File: src/rtl/cpu_types_pkg.sv
// Shared CPU datapath types: the default word, immediate extension modes and
// the buffered extender entry layout.
package cpu_types_pkg;

    localparam int XLEN = 32;

    typedef logic [XLEN-1:0] word_t;

    typedef enum logic [1:0] {
        EXT_ZERO   = 2'd0,
        EXT_SIGN   = 2'd1,
        EXT_LUI    = 2'd2,
        EXT_BRANCH = 2'd3
    } ext_mode_t;

    typedef struct packed {
        word_t     imm;
        ext_mode_t mode;
    } ext_entry_t;

endpackage

File: src/rtl/imm_extend_core.sv
// Purely combinational immediate extender, shared by the buffered stage and
// the single-cycle datapath.
module imm_extend_core
    import cpu_types_pkg::*;
#(
    parameter int WORD_W = 32,
    parameter int IMM_W  = 16
) (
    input  logic [WORD_W-1:0] instr,
    input  ext_mode_t         mode,
    output logic [WORD_W-1:0] ext_imm
);

    logic [IMM_W-1:0]  imm;
    logic [WORD_W-1:0] sext;
    logic              unusedHighBits;

    assign imm            = instr[IMM_W-1:0];
    assign sext           = {{(WORD_W-IMM_W){imm[IMM_W-1]}}, imm};
    assign unusedHighBits = ^instr[WORD_W-1:IMM_W];

    // Branch offsets are word-aligned, so the two top sign bits fall off.
    always_comb begin
        ext_imm = '0;
        unique case (mode)
            EXT_ZERO:   ext_imm = {{(WORD_W-IMM_W){1'b0}}, imm};
            EXT_SIGN:   ext_imm = sext;
            EXT_LUI:    ext_imm = {imm, {(WORD_W-IMM_W){1'b0}}};
            EXT_BRANCH: ext_imm = {sext[WORD_W-3:0], 2'b00};
            default:    ext_imm = '0;
        endcase
    end

endmodule

File: src/rtl/imm_extend_stage.sv
// Buffered immediate extender: results are computed on push and held in a
// small FIFO so the execute side sees registered operands.
module imm_extend_stage
    import cpu_types_pkg::*;
#(
    parameter int WORD_W = 32,
    parameter int IMM_W  = 16,
    parameter int DEPTH  = 2
) (
    input  logic                       CLK,
    input  logic                       nRST,
    input  logic                       flush,
    input  logic                       in_valid,
    output logic                       in_ready,
    input  logic [WORD_W-1:0]          instr,
    input  ext_mode_t                  mode,
    output logic                       out_valid,
    input  logic                       out_ready,
    output logic [WORD_W-1:0]          ext_imm,
    output ext_mode_t                  ext_mode,
    output logic [$clog2(DEPTH+1)-1:0] count
);

    localparam int CNT_W = $clog2(DEPTH + 1);
    localparam int PTR_W = (DEPTH > 1) ? $clog2(DEPTH) : 1;

    logic [WORD_W-1:0] imm_q  [DEPTH];
    ext_mode_t         mode_q [DEPTH];
    logic [PTR_W-1:0]  wrPtr_q, wrPtr_d;
    logic [PTR_W-1:0]  rdPtr_q, rdPtr_d;
    logic [CNT_W-1:0]  count_q, count_d;
    logic [WORD_W-1:0] coreImm;
    logic              push;
    logic              pop;

    function automatic logic [PTR_W-1:0] nextPtr(input logic [PTR_W-1:0] ptr);
        return (ptr == PTR_W'(DEPTH - 1)) ? '0 : ptr + 1'b1;
    endfunction

    imm_extend_core #(
        .WORD_W (WORD_W),
        .IMM_W  (IMM_W)
    ) u_core (
        .instr   (instr),
        .mode    (mode),
        .ext_imm (coreImm)
    );

    // in_ready looks only at registered occupancy, never at out_ready.
    assign in_ready  = (count_q < CNT_W'(DEPTH));
    assign out_valid = (count_q != '0);
    assign push      = in_valid & in_ready & ~flush;
    assign pop       = out_valid & out_ready & ~flush;
    assign ext_imm   = imm_q[rdPtr_q];
    assign ext_mode  = mode_q[rdPtr_q];
    assign count     = count_q;

    always_comb begin
        wrPtr_d = wrPtr_q;
        rdPtr_d = rdPtr_q;
        count_d = count_q;
        if (flush) begin
            wrPtr_d = '0;
            rdPtr_d = '0;
            count_d = '0;
        end else begin
            if (push) wrPtr_d = nextPtr(wrPtr_q);
            if (pop)  rdPtr_d = nextPtr(rdPtr_q);
            unique case ({push, pop})
                2'b10:   count_d = count_q + 1'b1;
                2'b01:   count_d = count_q - 1'b1;
                default: count_d = count_q;
            endcase
        end
    end

    always_ff @(posedge CLK or negedge nRST) begin
        if (!nRST) begin
            wrPtr_q <= '0;
            rdPtr_q <= '0;
            count_q <= '0;
            for (int i = 0; i < DEPTH; i++) begin
                imm_q[i]  <= '0;
                mode_q[i] <= EXT_ZERO;
            end
        end else begin
            wrPtr_q <= wrPtr_d;
            rdPtr_q <= rdPtr_d;
            count_q <= count_d;
            if (push) begin
                imm_q[wrPtr_q]  <= coreImm;
                mode_q[wrPtr_q] <= mode;
            end
        end
    end

endmodule

File: config.mk
export PLATFORM = asap7
export DESIGN_NAME = imm_extend_stage
export DESIGN_NICKNAME = d
export VERILOG_FILES = /design/src/rtl/cpu_types_pkg.sv /design/src/rtl/imm_extend_core.sv /design/src/rtl/imm_extend_stage.sv
export SDC_FILE = /design/constraint.sdc
export NUM_CORES = 1
export LEC_CHECK = 0
export ABC_CLOCK_PERIOD_IN_PS = 420
export BUFFER_PORTS_ARGS = -buffer_cell BUFx2_ASAP7_75t_R
export CAP_MARGIN = 0
export CORE_MARGIN = 1
export CORE_UTILIZATION = 50
export CORNER = TC
export DETAILED_ROUTE_END_ITERATION = 12
export PLACE_DENSITY = 0.79
export SYNTH_ARGS = -nofsm -noshare
export SYNTH_HDL_FRONTEND = slang
export SYNTH_HIERARCHICAL = 1
export SYNTH_MINIMUM_KEEP_SIZE = 0
export SYNTH_SLANG_ARGS = --single-unit
File: constraint.sdc
# times in ps, capacitances in fF
create_clock -name CLK -period 420 [get_ports CLK]
set_input_delay 21 -clock CLK [delete_from_list [all_inputs] [get_ports CLK]]
set_output_delay 21 -clock CLK [all_outputs]
set_load 10 [all_outputs]
==> metrics.txt, run 1 <==
# TYPE chip_impl_metric gauge
chip_impl_info{name="run_status",value="finished, final reports clean"} 1
chip_impl_metric{name="post_synth_and_or_nand_nor_area_fraction",unit="%"} 19.4
chip_impl_info{name="worstHoldPathType",value="primary input to asynchronous set/reset pin"} 1
chip_impl_info{name="cts_tree",value="built"} 1
chip_impl_metric{name="fmax",unit="GHz"} 3.17
chip_impl_metric{name="cellPowerDensity",unit="nW/um^2"} 10300
chip_impl_metric{name="worstPathRequired",unit="ps"} 399
chip_impl_metric{name="critPathArrivalTime",unit="ps"} 294
chip_impl_metric{name="grt_util_all_layers",unit="%"} 9.19
chip_impl_metric{name="skew",unit="ps"} 3.61
chip_impl_info{name="crit_path_start_kind",value="register"} 1
chip_impl_metric{name="hold_viol_final",unit=""} 0
chip_impl_metric{name="synth_compound_area_share",unit="%"} 24.1
chip_impl_metric{name="tritoncts.num_buffers",unit=""} 9
chip_impl_metric{name="grt_start_max_net_pins",unit=""} 55
chip_impl_metric{name="power.share.combinational",unit="%"} 43.3
chip_impl_metric{name="flow.area_growth_from_synthesis",unit="%"} 13.7
chip_impl_info{name="crit-reg2reg-launch",value="wrPtr_q$_DFFE_PN0P_"} 1
chip_impl_info{name="worst_setup_path_end_kind",value="primary output"} 1
chip_impl_metric{name="timing.max_cap.violations",unit=""} 0
chip_impl_metric{name="psw",unit="mW"} 0.279
chip_impl_metric{name="antenna_left",unit=""} 0
chip_impl_metric{name="worstRegToRegCells",unit=""} 3
chip_impl_metric{name="design.final.nets",unit=""} 598
chip_impl_metric{name="clk_pin_slew_worst_paths",unit="ps"} 21
chip_impl_metric{name="synth_seq_cells",unit=""} 72
chip_impl_metric{name="ioPinCount",unit=""} 77
chip_impl_metric{name="detail_route.wl_per_cell",unit="um"} 1.97
chip_impl_info{name="synth_comb_area_leader",value="compound AO/OA/AOI/OAI gates"} 1
chip_impl_metric{name="ff_latch_area",unit="sq um"} 27.3
chip_impl_info{name="slowest_stage",value="DFFASRHQNx1_ASAP7_75t_R"} 1
chip_impl_metric{name="dp_hpwl",unit="um"} 850
chip_impl_metric{name="vias_per_cell",unit=""} 6.87
chip_impl_metric{name="timing.slew.headroom",unit="%"} 35.9
chip_impl_metric{name="clockBufferDepth",unit=""} 2
chip_impl_metric{name="final-instance-count-excl-fill",unit=""} 642
chip_impl_metric{name="fin_crit",unit="ps"} 315
chip_impl_metric{name="share_clk_of_total_power",unit="%"} 18.5
chip_impl_metric{name="final.setup.tns",unit="ps"} 0
chip_impl_metric{name="die_height",unit="um"} 13.1
chip_impl_metric{name="finalSetupViolations",unit=""} 0
chip_impl_info{name="critPathLaunch",value="rdPtr_q$_DFFE_PN0P_"} 1
chip_impl_metric{name="antenna_cells_inserted",unit=""} 0
chip_impl_metric{name="finalWirelength",unit="um"} 1260
chip_impl_metric{name="globalplace.congestion",unit=""} 0.575
chip_impl_info{name="rsz_0062_raised_after_global_routing",value="false"} 1
chip_impl_metric{name="layout.filler_cells",unit=""} 628
chip_impl_metric{name="worst_skew_pair.late_latency",unit="ps"} 62
chip_impl_info{name="clockRootBuffer",value="BUFx4_ASAP7_75t_R"} 1
chip_impl_metric{name="grt_first_pass_wirelength",unit="um"} 1980
chip_impl_metric{name="rrSetupSlack",unit="ps"} 137
chip_impl_metric{name="final_layout_size_suffix_gt1_share",unit="%"} 39.7
chip_impl_metric{name="hold-worst-slack",unit="ps"} 0.990
chip_impl_metric{name="synth.yosys.seq_area_share",unit="%"} 44.5
chip_impl_metric{name="synth_cells",unit=""} 448
chip_impl_info{name="worst_setup_ep",value="ext_imm[29]"} 1
chip_impl_info{name="reg_to_reg_critical_path_endpoint",value="imm_q[62]$_DFFE_PN0P_"} 1
chip_impl_metric{name="share_of_synthesized_cell_area_in_full_adder_half_adder_and_majority_cells",unit="%"} 0
chip_impl_metric{name="number_of_global_route_vias_before_repair",unit=""} 4208
chip_impl_metric{name="placement.io_buffers",unit=""} 60
chip_impl_metric{name="fin_crit_sh",unit="%"} 75.0
chip_impl_metric{name="count_of_distinct_cell_types_in_the_synthesized_netlist",unit=""} 29
chip_impl_metric{name="dpl.cell_count",unit=""} 626
chip_impl_metric{name="dr.first_iter.drc_count",unit=""} 106
chip_impl_metric{name="worst_pin_slew",unit="ps"} 205
chip_impl_metric{name="top_area_cell_type_share_of_the_netlist_area",unit="%"} 44.5
chip_impl_metric{name="vdd_ir_drop_max",unit="uV"} 4570
chip_impl_metric{name="dr_total_vias",unit=""} 4413
chip_impl_metric{name="std_cell_rows",unit=""} 40
chip_impl_metric{name="multi_input_comb_area",unit="sq um"} 26.8
chip_impl_metric{name="post-layout-total-power",unit="mW"} 0.715
chip_impl_metric{name="slew_viol_final",unit=""} 0
chip_impl_metric{name="fp.dieW",unit="um"} 13.1
chip_impl_metric{name="sw_ratio",unit="%"} 39.0
chip_impl_metric{name="power_report.internal_total",unit="mW"} 0.436
chip_impl_info{name="synth_largest_area_cell",value="DFFASRHQNx1_ASAP7_75t_R"} 1
chip_impl_metric{name="critPathMaxStageDelay",unit="ps"} 63
chip_impl_metric{name="globalRouteOverflowTotal",unit=""} 0
chip_impl_metric{name="fp.coreArea",unit="sq um"} 119
chip_impl_metric{name="drcViolationCount",unit=""} 0
chip_impl_metric{name="synthXorXnorAreaFrac",unit="%"} 0.262
chip_impl_metric{name="power.sequential.fraction",unit="%"} 38.2
chip_impl_info{name="netlist_top_cells_area",value="DFFASRHQNx1_ASAP7_75t_R (45%), OA21x2_ASAP7_75t_R (12%), AO21x2_ASAP7_75t_R (6.7%), AND4x1_ASAP7_75t_R (5.7%), OR4x1_ASAP7_75t_R (5.7%)"} 1
chip_impl_metric{name="leakagePower",unit="nW"} 45.4
chip_impl_info{name="crit_type",value="register to primary output"} 1
chip_impl_metric{name="synthesis.area",unit="sq um"} 61.3
chip_impl_metric{name="cts_max_level",unit=""} 3
chip_impl_info{name="crit_chain",value="BUFx3 > NAND2x1 > OA21x2 > BUFx2"} 1
chip_impl_metric{name="crit_path_max_fo",unit=""} 40
chip_impl_metric{name="synth-warning-count",unit=""} 33
chip_impl_metric{name="syn_area_per_cell",unit="sq um"} 0.137
chip_impl_metric{name="detailedRoute.firstPassIterationCount",unit=""} 4
chip_impl_metric{name="die_outline_area",unit="sq um"} 171
chip_impl_metric{name="clkSinkCount",unit=""} 72
chip_impl_metric{name="initial_core_util",unit="%"} 51.5
chip_impl_metric{name="cts_post_setup_buffers_inserted",unit=""} 0
## cells in the final DEF, fill, tap and decap left out, drive strengths merged, types with 14 or more instances in the layout
master	count
BUF	83
INV	74
DFFASRHQN	72
TIEHI	72
OA21	71
AO21	51
NAND2	36
OR4	34
AND4	34
AO22	14
## power by group through the flow
stage               Sequential, mW  Clock (mW)  Combinational (mW)
CTS                          0.274       0.132               0.310
detailed placement           0.279           0               0.308
floorplan                    0.274           0               0.267
global placement             0.278           0               0.306
finish                       0.273       0.132               0.309
global route                 0.276       0.140               0.321
## worst max-delay path, delay by kind of cell (launching register included)
kind	cells	cell delay, ps
flops	1	63
buf+inv	2	90
simple gates	1	33
compound gates	1	27
## how the worst min path moves through the flow
| stage | end | slack [ps] |
|---|---|---|
| final | imm_q[4]$_DFFE_PN0P_ | 1 |
| after global routing | count[1]$_DFFE_PN0P_ | 0.06 |
| after CTS | count[1]$_DFFE_PN0P_ | 1 |
| after detailed placement | imm_q[36]$_DFFE_PN0P_ | 61 |
| after global placement | imm_q[36]$_DFFE_PN0P_ | 61 |
| after floorplan | count[0]$_DFFE_PN0P_ | -0.2 |
## layer usage
layer | wire length, um | track usage, %
M2 | 442 | 20.7
M7 | 0 | 0
M6 | 0 | 0
M4 | 145 | 2.48
M5 | 44 | 3.20
M3 | 628 | 18.7
## flip-flops by register name (all words and copies together) (netlist names)
| signal | count |
|---|---|
| imm_q | 64 |
| mode_q | 4 |
| count | 2 |
| wrPtr_q | 1 |
| rdPtr_q | 1 |
## cells in the mapped netlist
library cell / number
AND2x2_ASAP7_75t_R: 7
AND2x4_ASAP7_75t_R: 4
AND3x1_ASAP7_75t_R: 1
AND3x4_ASAP7_75t_R: 1
AND4x1_ASAP7_75t_R: 34
AO21x1_ASAP7_75t_R: 11
AO21x2_ASAP7_75t_R: 40
AO22x1_ASAP7_75t_R: 4
AO22x2_ASAP7_75t_R: 10
AOI21x1_ASAP7_75t_R: 3
BUFx12f_ASAP7_75t_R: 1
BUFx2_ASAP7_75t_R: 22
BUFx3_ASAP7_75t_R: 7
BUFx4f_ASAP7_75t_R: 4
BUFx6f_ASAP7_75t_R: 6
DFFASRHQNx1_ASAP7_75t_R: 72
INVx1_ASAP7_75t_R: 70
INVx2_ASAP7_75t_R: 3
INVx3_ASAP7_75t_R: 1
NAND2x1_ASAP7_75t_R: 35
NAND2x2_ASAP7_75t_R: 1
NOR2x1_ASAP7_75t_R: 1
OA21x2_ASAP7_75t_R: 71
OAI21x1_ASAP7_75t_R: 1
OR3x1_ASAP7_75t_R: 1
OR3x2_ASAP7_75t_R: 1
OR4x1_ASAP7_75t_R: 34
TIEHIx1_ASAP7_75t_R: 1
XNOR2x2_ASAP7_75t_R: 1
## metrics by stage
| stage | instance area, sq um | setup WS, ps | utilization [%] |
|---|---|---|---|
| finish | 69.7 | 105 | 58.6 |
| global placement | 67.9 | 150 | 57.1 |
| global route | 69.7 | 91.8 | 58.6 |
| CTS | 69.7 | 113 | 58.6 |
| floorplan | 64.4 | 135 | - |
| detailed placement | 67.9 | 148 | 57.1 |
## cell families after synthesis
logic type	Yosys count
AO/OA/AOI/OAI	140
XOR/XNOR	1
buffers and inverters	114
flip-flops	72
other	1
AND/OR/NAND/NOR	120
## area by class of cell
type / instances / share of cell area [%]
sequential: 72 / 39.2
multi-input combinational: 261 / 38.5
timing repair buffer: 69 / 7.45
inverter: 74 / 4.75
tie: 72 / 4.52
tap: 80 / 3.35
clock buffer: 14 / 2.28
## what timing repair did
action | 4_1_cts | 5_1_grt
endpoints found under the hold margin | 43 | 0
hold buffers | 2 | 0
resized for setup | 0 | 0
Note: power is estimated with default switching activity, not from simulation.
==> run 2: changes to the inputs <==
--- a/config.mk
+++ b/config.mk
@@ -5,14 +5,14 @@
 export SDC_FILE = /design/constraint.sdc
 export NUM_CORES = 1
 export LEC_CHECK = 0
-export ABC_CLOCK_PERIOD_IN_PS = 420
+export ABC_CLOCK_PERIOD_IN_PS = 280
 export BUFFER_PORTS_ARGS = -buffer_cell BUFx2_ASAP7_75t_R
 export CAP_MARGIN = 0
 export CORE_MARGIN = 1
 export CORE_UTILIZATION = 50
 export CORNER = TC
 export DETAILED_ROUTE_END_ITERATION = 12
-export PLACE_DENSITY = 0.79
+export PLACE_DENSITY = 0.82
 export SYNTH_ARGS = -nofsm -noshare
 export SYNTH_HDL_FRONTEND = slang
 export SYNTH_HIERARCHICAL = 1
==> constraint.sdc (replaced) <==
# times in ps, capacitances in fF
create_clock -name CLK -period 280 [get_ports CLK]
set_input_delay 14 -clock CLK [delete_from_list [all_inputs] [get_ports CLK]]
set_output_delay 14 -clock CLK [all_outputs]
set_load 10 [all_outputs]
==> run 2 against run 1 <==
Against the previous run:
- worst setup slack got worse by 95 ps
- largest cell class unchanged
- largest power group unchanged
- hold slack got worse by 0.70 ps
- sequential share of layout area is 1.2 points lower
- register-to-register slack worse by 98 ps
- critical endpoint is now ext_imm[11]
==> metrics.txt, run 2 (synthesized netlist as in run 1, its figures left out) <==
# TYPE chip_impl_metric gauge
chip_impl_metric{name="fp.dieW",unit="um"} 13.1
chip_impl_info{name="worstHoldPathType",value="primary input to asynchronous set/reset pin"} 1
chip_impl_metric{name="finalSetupViolations",unit=""} 0
chip_impl_info{name="run_status",value="finished, final reports clean"} 1
chip_impl_metric{name="crit_path_max_fo",unit=""} 14
chip_impl_metric{name="fin_crit",unit="ps"} 270
chip_impl_info{name="crit_type",value="register to primary output"} 1
chip_impl_metric{name="clockBufferDepth",unit=""} 2
chip_impl_metric{name="finalWirelength",unit="um"} 1340
chip_impl_metric{name="grt_first_pass_wirelength",unit="um"} 2110
chip_impl_info{name="crit_chain",value="BUFx6f > BUFx12 > NAND2x1 > OA21x2 > BUFx3"} 1
chip_impl_info{name="cts_tree",value="built"} 1
chip_impl_info{name="rsz_0062_raised_after_global_routing",value="true"} 1
chip_impl_metric{name="fin_crit_sh",unit="%"} 96.6
chip_impl_metric{name="ioPinCount",unit=""} 77
chip_impl_metric{name="leakagePower",unit="nW"} 49.9
chip_impl_metric{name="hold_viol_final",unit=""} 0
chip_impl_metric{name="ff_latch_area",unit="sq um"} 27.3
chip_impl_metric{name="detail_route.wl_per_cell",unit="um"} 2.06
chip_impl_info{name="reg_to_reg_critical_path_endpoint",value="imm_q[26]$_DFFE_PN0P_"} 1
chip_impl_metric{name="worstRegToRegCells",unit=""} 3
chip_impl_metric{name="vdd_ir_drop_max",unit="uV"} 7720
chip_impl_info{name="largest_register",value="imm_q"} 1
chip_impl_metric{name="critical_path.n_buffers_inverters",unit=""} 3
chip_impl_metric{name="tritoncts.num_buffers",unit=""} 9
chip_impl_metric{name="skew",unit="ps"} 3.71
chip_impl_metric{name="die_height",unit="um"} 13.1
chip_impl_metric{name="antenna_cells_inserted",unit=""} 0
chip_impl_metric{name="flow.area_growth_from_synthesis",unit="%"} 17.4
chip_impl_metric{name="clkSinkCount",unit=""} 72
chip_impl_metric{name="drcViolationCount",unit=""} 0
chip_impl_metric{name="timing.max_cap.violations",unit=""} 0
chip_impl_info{name="cpLargestDelayFamily",value="buffers and inverters"} 1
chip_impl_metric{name="antenna_left",unit=""} 0
chip_impl_metric{name="final.setup.tns",unit="ps"} 0
chip_impl_metric{name="hold-worst-slack",unit="ps"} 0.287
chip_impl_metric{name="globalRouteOverflowTotal",unit=""} 0
chip_impl_metric{name="dr_total_vias",unit=""} 4613
chip_impl_metric{name="cts_max_level",unit=""} 3
chip_impl_metric{name="grt_util_all_layers",unit="%"} 9.78
chip_impl_metric{name="fp.coreArea",unit="sq um"} 119
chip_impl_metric{name="worstPathRequired",unit="ps"} 266
chip_impl_metric{name="critPathMaxStageDelay",unit="ps"} 64
chip_impl_metric{name="critPathArrivalTime",unit="ps"} 256
chip_impl_metric{name="timing.slew.headroom",unit="%"} 54.9
chip_impl_metric{name="design.final.nets",unit=""} 608
chip_impl_metric{name="std_cell_rows",unit=""} 40
chip_impl_info{name="slowest_stage",value="DFFASRHQNx1_ASAP7_75t_R"} 1
chip_impl_info{name="crit-reg2reg-launch",value="count[1]$_DFFE_PN0P_"} 1
chip_impl_metric{name="globalplace.congestion",unit=""} 0.571
chip_impl_metric{name="initial_core_util",unit="%"} 51.5
chip_impl_metric{name="final_layout_size_suffix_gt1_share",unit="%"} 40.8
chip_impl_metric{name="fin_util",unit="%"} 60.5
chip_impl_info{name="clockRootBuffer",value="BUFx4_ASAP7_75t_R"} 1
chip_impl_metric{name="worst_skew_pair.late_latency",unit="ps"} 62
chip_impl_metric{name="clk_pin_slew_worst_paths",unit="ps"} 21
chip_impl_info{name="crit_path_start_kind",value="register"} 1
chip_impl_metric{name="placement.io_buffers",unit=""} 60
chip_impl_metric{name="dp_hpwl",unit="um"} 845
chip_impl_metric{name="vias_per_cell",unit=""} 7.09
chip_impl_metric{name="number_of_global_route_vias_before_repair",unit=""} 4295
chip_impl_info{name="worst_setup_path_end_kind",value="primary output"} 1
chip_impl_metric{name="rrSetupSlack",unit="ps"} 39
chip_impl_metric{name="dr.first_iter.drc_count",unit=""} 127
chip_impl_metric{name="die_outline_area",unit="sq um"} 171
chip_impl_info{name="final_cell_mix",value="DFFASRHQNx1_ASAP7_75t_R (72), TIEHIx1_ASAP7_75t_R (72), OA21x2_ASAP7_75t_R (71), INVx1_ASAP7_75t_R (70), AO21x2_ASAP7_75t_R (40)"} 1
chip_impl_metric{name="worst_pin_slew",unit="ps"} 144
chip_impl_metric{name="grt_start_max_net_pins",unit=""} 73
chip_impl_metric{name="layout.filler_cells",unit=""} 606
chip_impl_metric{name="slew_viol_final",unit=""} 0
chip_impl_metric{name="largest_reg_flops",unit=""} 64
chip_impl_metric{name="cellPowerDensity",unit="nW/um^2"} 15400
chip_impl_metric{name="multi_input_comb_area",unit="sq um"} 26.9
chip_impl_metric{name="fmax",unit="GHz"} 3.70
chip_impl_metric{name="detailedRoute.firstPassIterationCount",unit=""} 4
==> run 2: worst max-delay path by stage <==
stage | from | end | cells past startpoint
after CTS | rdPtr_q$_DFFE_PN0P_ | ext_imm[28] | 5
after global routing | rdPtr_q$_DFFE_PN0P_ | ext_imm[16] | 5
after floorplan | count[1]$_DFFE_PN0P_ | count[0]$_DFFE_PN0P_ | 3
after global placement | flush | imm_q[59]$_DFFE_PN0P_ | 4
final | rdPtr_q$_DFFE_PN0P_ | ext_imm[11] | 5
after detailed placement | flush | imm_q[55]$_DFFE_PN0P_ | 4
==> run 2: layout make-up <==
class	count	share of cell area [%]
Sequential cell	72	37.9
Multi-Input combinational cell	261	37.4
Timing Repair Buffer	79	10.3
Inverter	74	4.60
Tie cell	72	4.38
Tap cell	80	3.24
Clock buffer	13	2.15
==> run 2: report_power, final <==
| part | internal, mW | switching, mW | leakage [nW] |
|---|---|---|---|
| Combinational | 0.208 | 0.292 | 35.6 |
| Clock | 0.0999 | 0.0977 | 1.93 |
| Sequential | 0.371 | 0.0372 | 12.4 |
==> run 2: metal layers <==
metal,track usage (%),vias up,routed length (um),part of all wire (%)
M3,19.9,362,680,51
M7,0,-,0,0
M1,-,1693,-,-
M6,0,0,0,0
M5,2.98,0,43,3.2
M2,22.2,2509,450,34
M4,2.88,49,168,13
==> run 2: tightest hold or removal path: cells and delay by family <==
| kind | cells | cell delay [ps] |
|---|---|---|
| buffers and inverters | 4 | 85 |
==> run 2: timing repair <==
item	4_1_cts	5_1_grt
hold endpoints to repair	76	1
gates resized for setup	8	55
hold buffers	5	1
gates cloned	2	0
setup endpoints to repair	28	34
setup buffers	1	0
==> run 2: stage by stage <==
step | setup WS (ps) | area (sq um) | power (mW) | cells
floorplan | 5.41 | 64.4 | 0.813 | 519
global placement | 47.0 | 68.3 | 0.877 | 629
detailed placement | 46.6 | 68.3 | 0.883 | 629
CTS | 2.40 | 70.8 | 1.08 | 650
global route | -1.52 | 71.9 | 1.14 | 651
finish | 9.62 | 71.9 | 1.11 | 651
==> run 3: changes to the inputs <==
--- a/config.mk
+++ b/config.mk
@@ -7,7 +7,6 @@
 export LEC_CHECK = 0
 export ABC_CLOCK_PERIOD_IN_PS = 280
 export BUFFER_PORTS_ARGS = -buffer_cell BUFx2_ASAP7_75t_R
-export CAP_MARGIN = 0
 export CORE_MARGIN = 1
 export CORE_UTILIZATION = 50
 export CORNER = TC
==> constraint.sdc (replaced) <==
# times in ps, capacitances in fF
create_clock -name CLK -period 280 [get_ports CLK]
set_input_delay 56 -clock CLK [delete_from_list [all_inputs] [get_ports CLK]]
set_output_delay 56 -clock CLK [all_outputs]
set_load 10 [all_outputs]
==> run 3 against run 2 <==
Against the previous run:
- the flow now finishes with violations (negative setup slack)
- utilization up 3.4 points
- wire length up 1.9%
- clock-buffer cell count unchanged
- critical path depth unchanged
- largest cell class is now multi-input combinational cells
- highest routed layer unchanged
==> metrics.txt, run 3 (synthesized netlist as in run 1, its figures left out) <==
# TYPE chip_impl_metric gauge
chip_impl_metric{name="dr.first_iter.drc_count",unit=""} 126
chip_impl_info{name="run_status",value="complete, but fails checks"} 1
chip_impl_metric{name="worstPathRequired",unit="ps"} 224
chip_impl_info{name="largest_register",value="imm_q"} 1
chip_impl_metric{name="skew",unit="ps"} 3.53
chip_impl_metric{name="layout_setup_ws",unit="ps"} -41.5
chip_impl_metric{name="vias_per_cell",unit=""} 7.11
chip_impl_metric{name="finalSetupViolations",unit=""} 34
chip_impl_metric{name="die_height",unit="um"} 13.1
chip_impl_metric{name="fmax",unit="GHz"} 3.11
chip_impl_metric{name="placement.io_buffers",unit=""} 60
chip_impl_metric{name="largest_reg_flops",unit=""} 64
chip_impl_metric{name="grt_util_all_layers",unit="%"} 9.95
chip_impl_info{name="crit_type",value="register to primary output"} 1
chip_impl_metric{name="grt_start_max_net_pins",unit=""} 73
chip_impl_metric{name="worst_skew_pair.late_latency",unit="ps"} 62
chip_impl_metric{name="critPathArrivalTime",unit="ps"} 265
chip_impl_metric{name="post-layout-total-power",unit="mW"} 1.19
chip_impl_metric{name="dr_wl_m4",unit="um"} 174
chip_impl_metric{name="drcViolationCount",unit=""} 0
chip_impl_metric{name="antenna_left",unit=""} 0
chip_impl_metric{name="timing.slew.headroom",unit="%"} 55.1
chip_impl_metric{name="final_layout_size_suffix_gt1_share",unit="%"} 44.3
chip_impl_metric{name="final-instance-count-excl-fill",unit=""} 660
chip_impl_metric{name="initial_core_util",unit="%"} 51.5
chip_impl_metric{name="dp_hpwl",unit="um"} 857
chip_impl_metric{name="fp.dieW",unit="um"} 13.1
chip_impl_metric{name="cts_max_level",unit=""} 3
chip_impl_metric{name="crit_path_max_fo",unit=""} 7
chip_impl_metric{name="std_cell_rows",unit=""} 40
chip_impl_metric{name="flow.area_growth_from_synthesis",unit="%"} 24.0
chip_impl_metric{name="fp.coreArea",unit="sq um"} 119
chip_impl_metric{name="timing.max_cap.violations",unit=""} 0
chip_impl_info{name="crit_path_start_kind",value="register"} 1
chip_impl_info{name="rsz_0062_raised_after_global_routing",value="true"} 1
chip_impl_metric{name="finalWirelength",unit="um"} 1370
chip_impl_info{name="clockRootBuffer",value="BUFx4_ASAP7_75t_R"} 1
chip_impl_info{name="worst_setup_path_end_kind",value="primary output"} 1
chip_impl_metric{name="m2_length",unit="um"} 448
chip_impl_metric{name="globalplace.congestion",unit=""} 0.586
chip_impl_info{name="final_cell_mix",value="DFFASRHQNx1_ASAP7_75t_R (72), TIEHIx1_ASAP7_75t_R (72), OA21x2_ASAP7_75t_R (71), INVx1_ASAP7_75t_R (70), BUFx6f_ASAP7_75t_R (41)"} 1
chip_impl_metric{name="globalRouteOverflowTotal",unit=""} 0
chip_impl_metric{name="wl_m3",unit="um"} 691
chip_impl_metric{name="dpl.cell_count",unit=""} 631
chip_impl_metric{name="ioPinCount",unit=""} 77
chip_impl_metric{name="worst_pin_slew",unit="ps"} 144
chip_impl_info{name="failed_checks",value="negative setup slack"} 1
chip_impl_metric{name="vdd_ir_drop_max",unit="uV"} 7880
chip_impl_metric{name="detailedPlace.worstSlack",unit="ps"} 27.0
chip_impl_metric{name="detail_route.wl_per_cell",unit="um"} 2.07
chip_impl_metric{name="number_of_global_route_vias_before_repair",unit=""} 4264
chip_impl_metric{name="die_outline_area",unit="sq um"} 171
chip_impl_metric{name="hold_viol_final",unit=""} 0
chip_impl_info{name="critPathLaunch",value="rdPtr_q$_DFFE_PN0P_"} 1
chip_impl_metric{name="leakagePower",unit="nW"} 58.0
chip_impl_info{name="worstHoldPathType",value="primary input to asynchronous set/reset pin"} 1
chip_impl_metric{name="fin_util",unit="%"} 63.8
chip_impl_metric{name="clkSinkCount",unit=""} 72
chip_impl_metric{name="cts_hold_fix_bufs",unit=""} 0
chip_impl_metric{name="clk_pin_slew_worst_paths",unit="ps"} 24
chip_impl_metric{name="cellPowerDensity",unit="nW/um^2"} 15700
chip_impl_info{name="cts_tree",value="built"} 1
chip_impl_metric{name="clockBufferDepth",unit=""} 2
chip_impl_metric{name="fin_crit",unit="ps"} 321
chip_impl_metric{name="fin_crit_sh",unit="%"} 115
chip_impl_metric{name="slew_viol_final",unit=""} 0
chip_impl_metric{name="antenna_cells_inserted",unit=""} 0
chip_impl_metric{name="tritoncts.num_buffers",unit=""} 9
chip_impl_metric{name="design.final.nets",unit=""} 614
chip_impl_metric{name="grt_first_pass_wirelength",unit="um"} 2150
chip_impl_info{name="crit-reg2reg-launch",value="count[1]$_DFFE_PN0P_"} 1
chip_impl_metric{name="detailedRoute.firstPassIterationCount",unit=""} 6
chip_impl_metric{name="dr_total_vias",unit=""} 4695
[run 3: layer usage]
layer	vias to the layer above	share of wire [%]	global-route usage [%]
M7	-	0	0
M6	0	0	0
M5	0	3.9	3.12
M4	62	13	2.24
M3	403	51	20.3
M2	2522	33	23.1
M1	1708	-	-
[run 3: critical path: stages, from the launching register on]
cell,delay [ps]
DFFASRHQNx1_ASAP7_75t_R,78
BUFx6f_ASAP7_75t_R,35
BUFx12f_ASAP7_75t_R,23
NAND2x1_ASAP7_75t_R,14
OA21x2_ASAP7_75t_R,26
BUFx6f_ASAP7_75t_R,23
[run 3: layout make-up]
type | instances | area, sq um
fill | 580 | 43.0
multi-input combinational | 261 | 27.7
sequential | 72 | 27.3
timing repair buffer | 85 | 10.2
inverter | 74 | 3.31
tie | 72 | 3.15
tap | 80 | 2.33
clock buffer | 13 | 1.68
clock inverter | 3 | 0.248
[run 3: worst paths after layout]
path | depth (start not counted) | endpoint | slack, ps
max | 5 | ext_imm[15] | -41
min | 2 | imm_q[7]$_DFFE_PN0P_ | 14
max reg2reg | 5 | mode_q[3]$_DFFE_PN0P_ | 38
min reg2reg | 2 | imm_q[26]$_DFFE_PN0P_ | 71
max in group asynchronous | 2 | mode_q[1]$_DFFE_PN0P_ | 219
min in group CLK | 3 | rdPtr_q$_DFFE_PN0P_ | 33
[run 3: through the flow]
step | hold WS [ps] | TNS [ps] | area (sq um)
3_5_place_dp | 71.8 | 0 | 68.5
6_report | 13.6 | -1279 | 76.0
3_3_place_gp | 71.6 | 0 | 68.5
2_1_floorplan | 34.8 | 0 | 64.4
4_1_cts | 19.8 | -1039 | 75.2
5_1_grt | 15.3 | -1482 | 76.0
[run 3: timing repair]
item / in CTS / in global routing
pin swaps: 7 / 8
endpoints found under the hold margin: 0 / 0
cloned: 7 / 0
setup buffers: 5 / 1
endpoints found under the setup margin: 36 / 35
resized for setup: 132 / 10
[run 3: power by group]
group          total [mW]  switching (mW)  internal [mW]  leakage, nW
Combinational       0.551           0.303          0.248         43.2
Clock               0.227           0.111          0.116         2.45
Sequential          0.413          0.0418          0.371         12.4
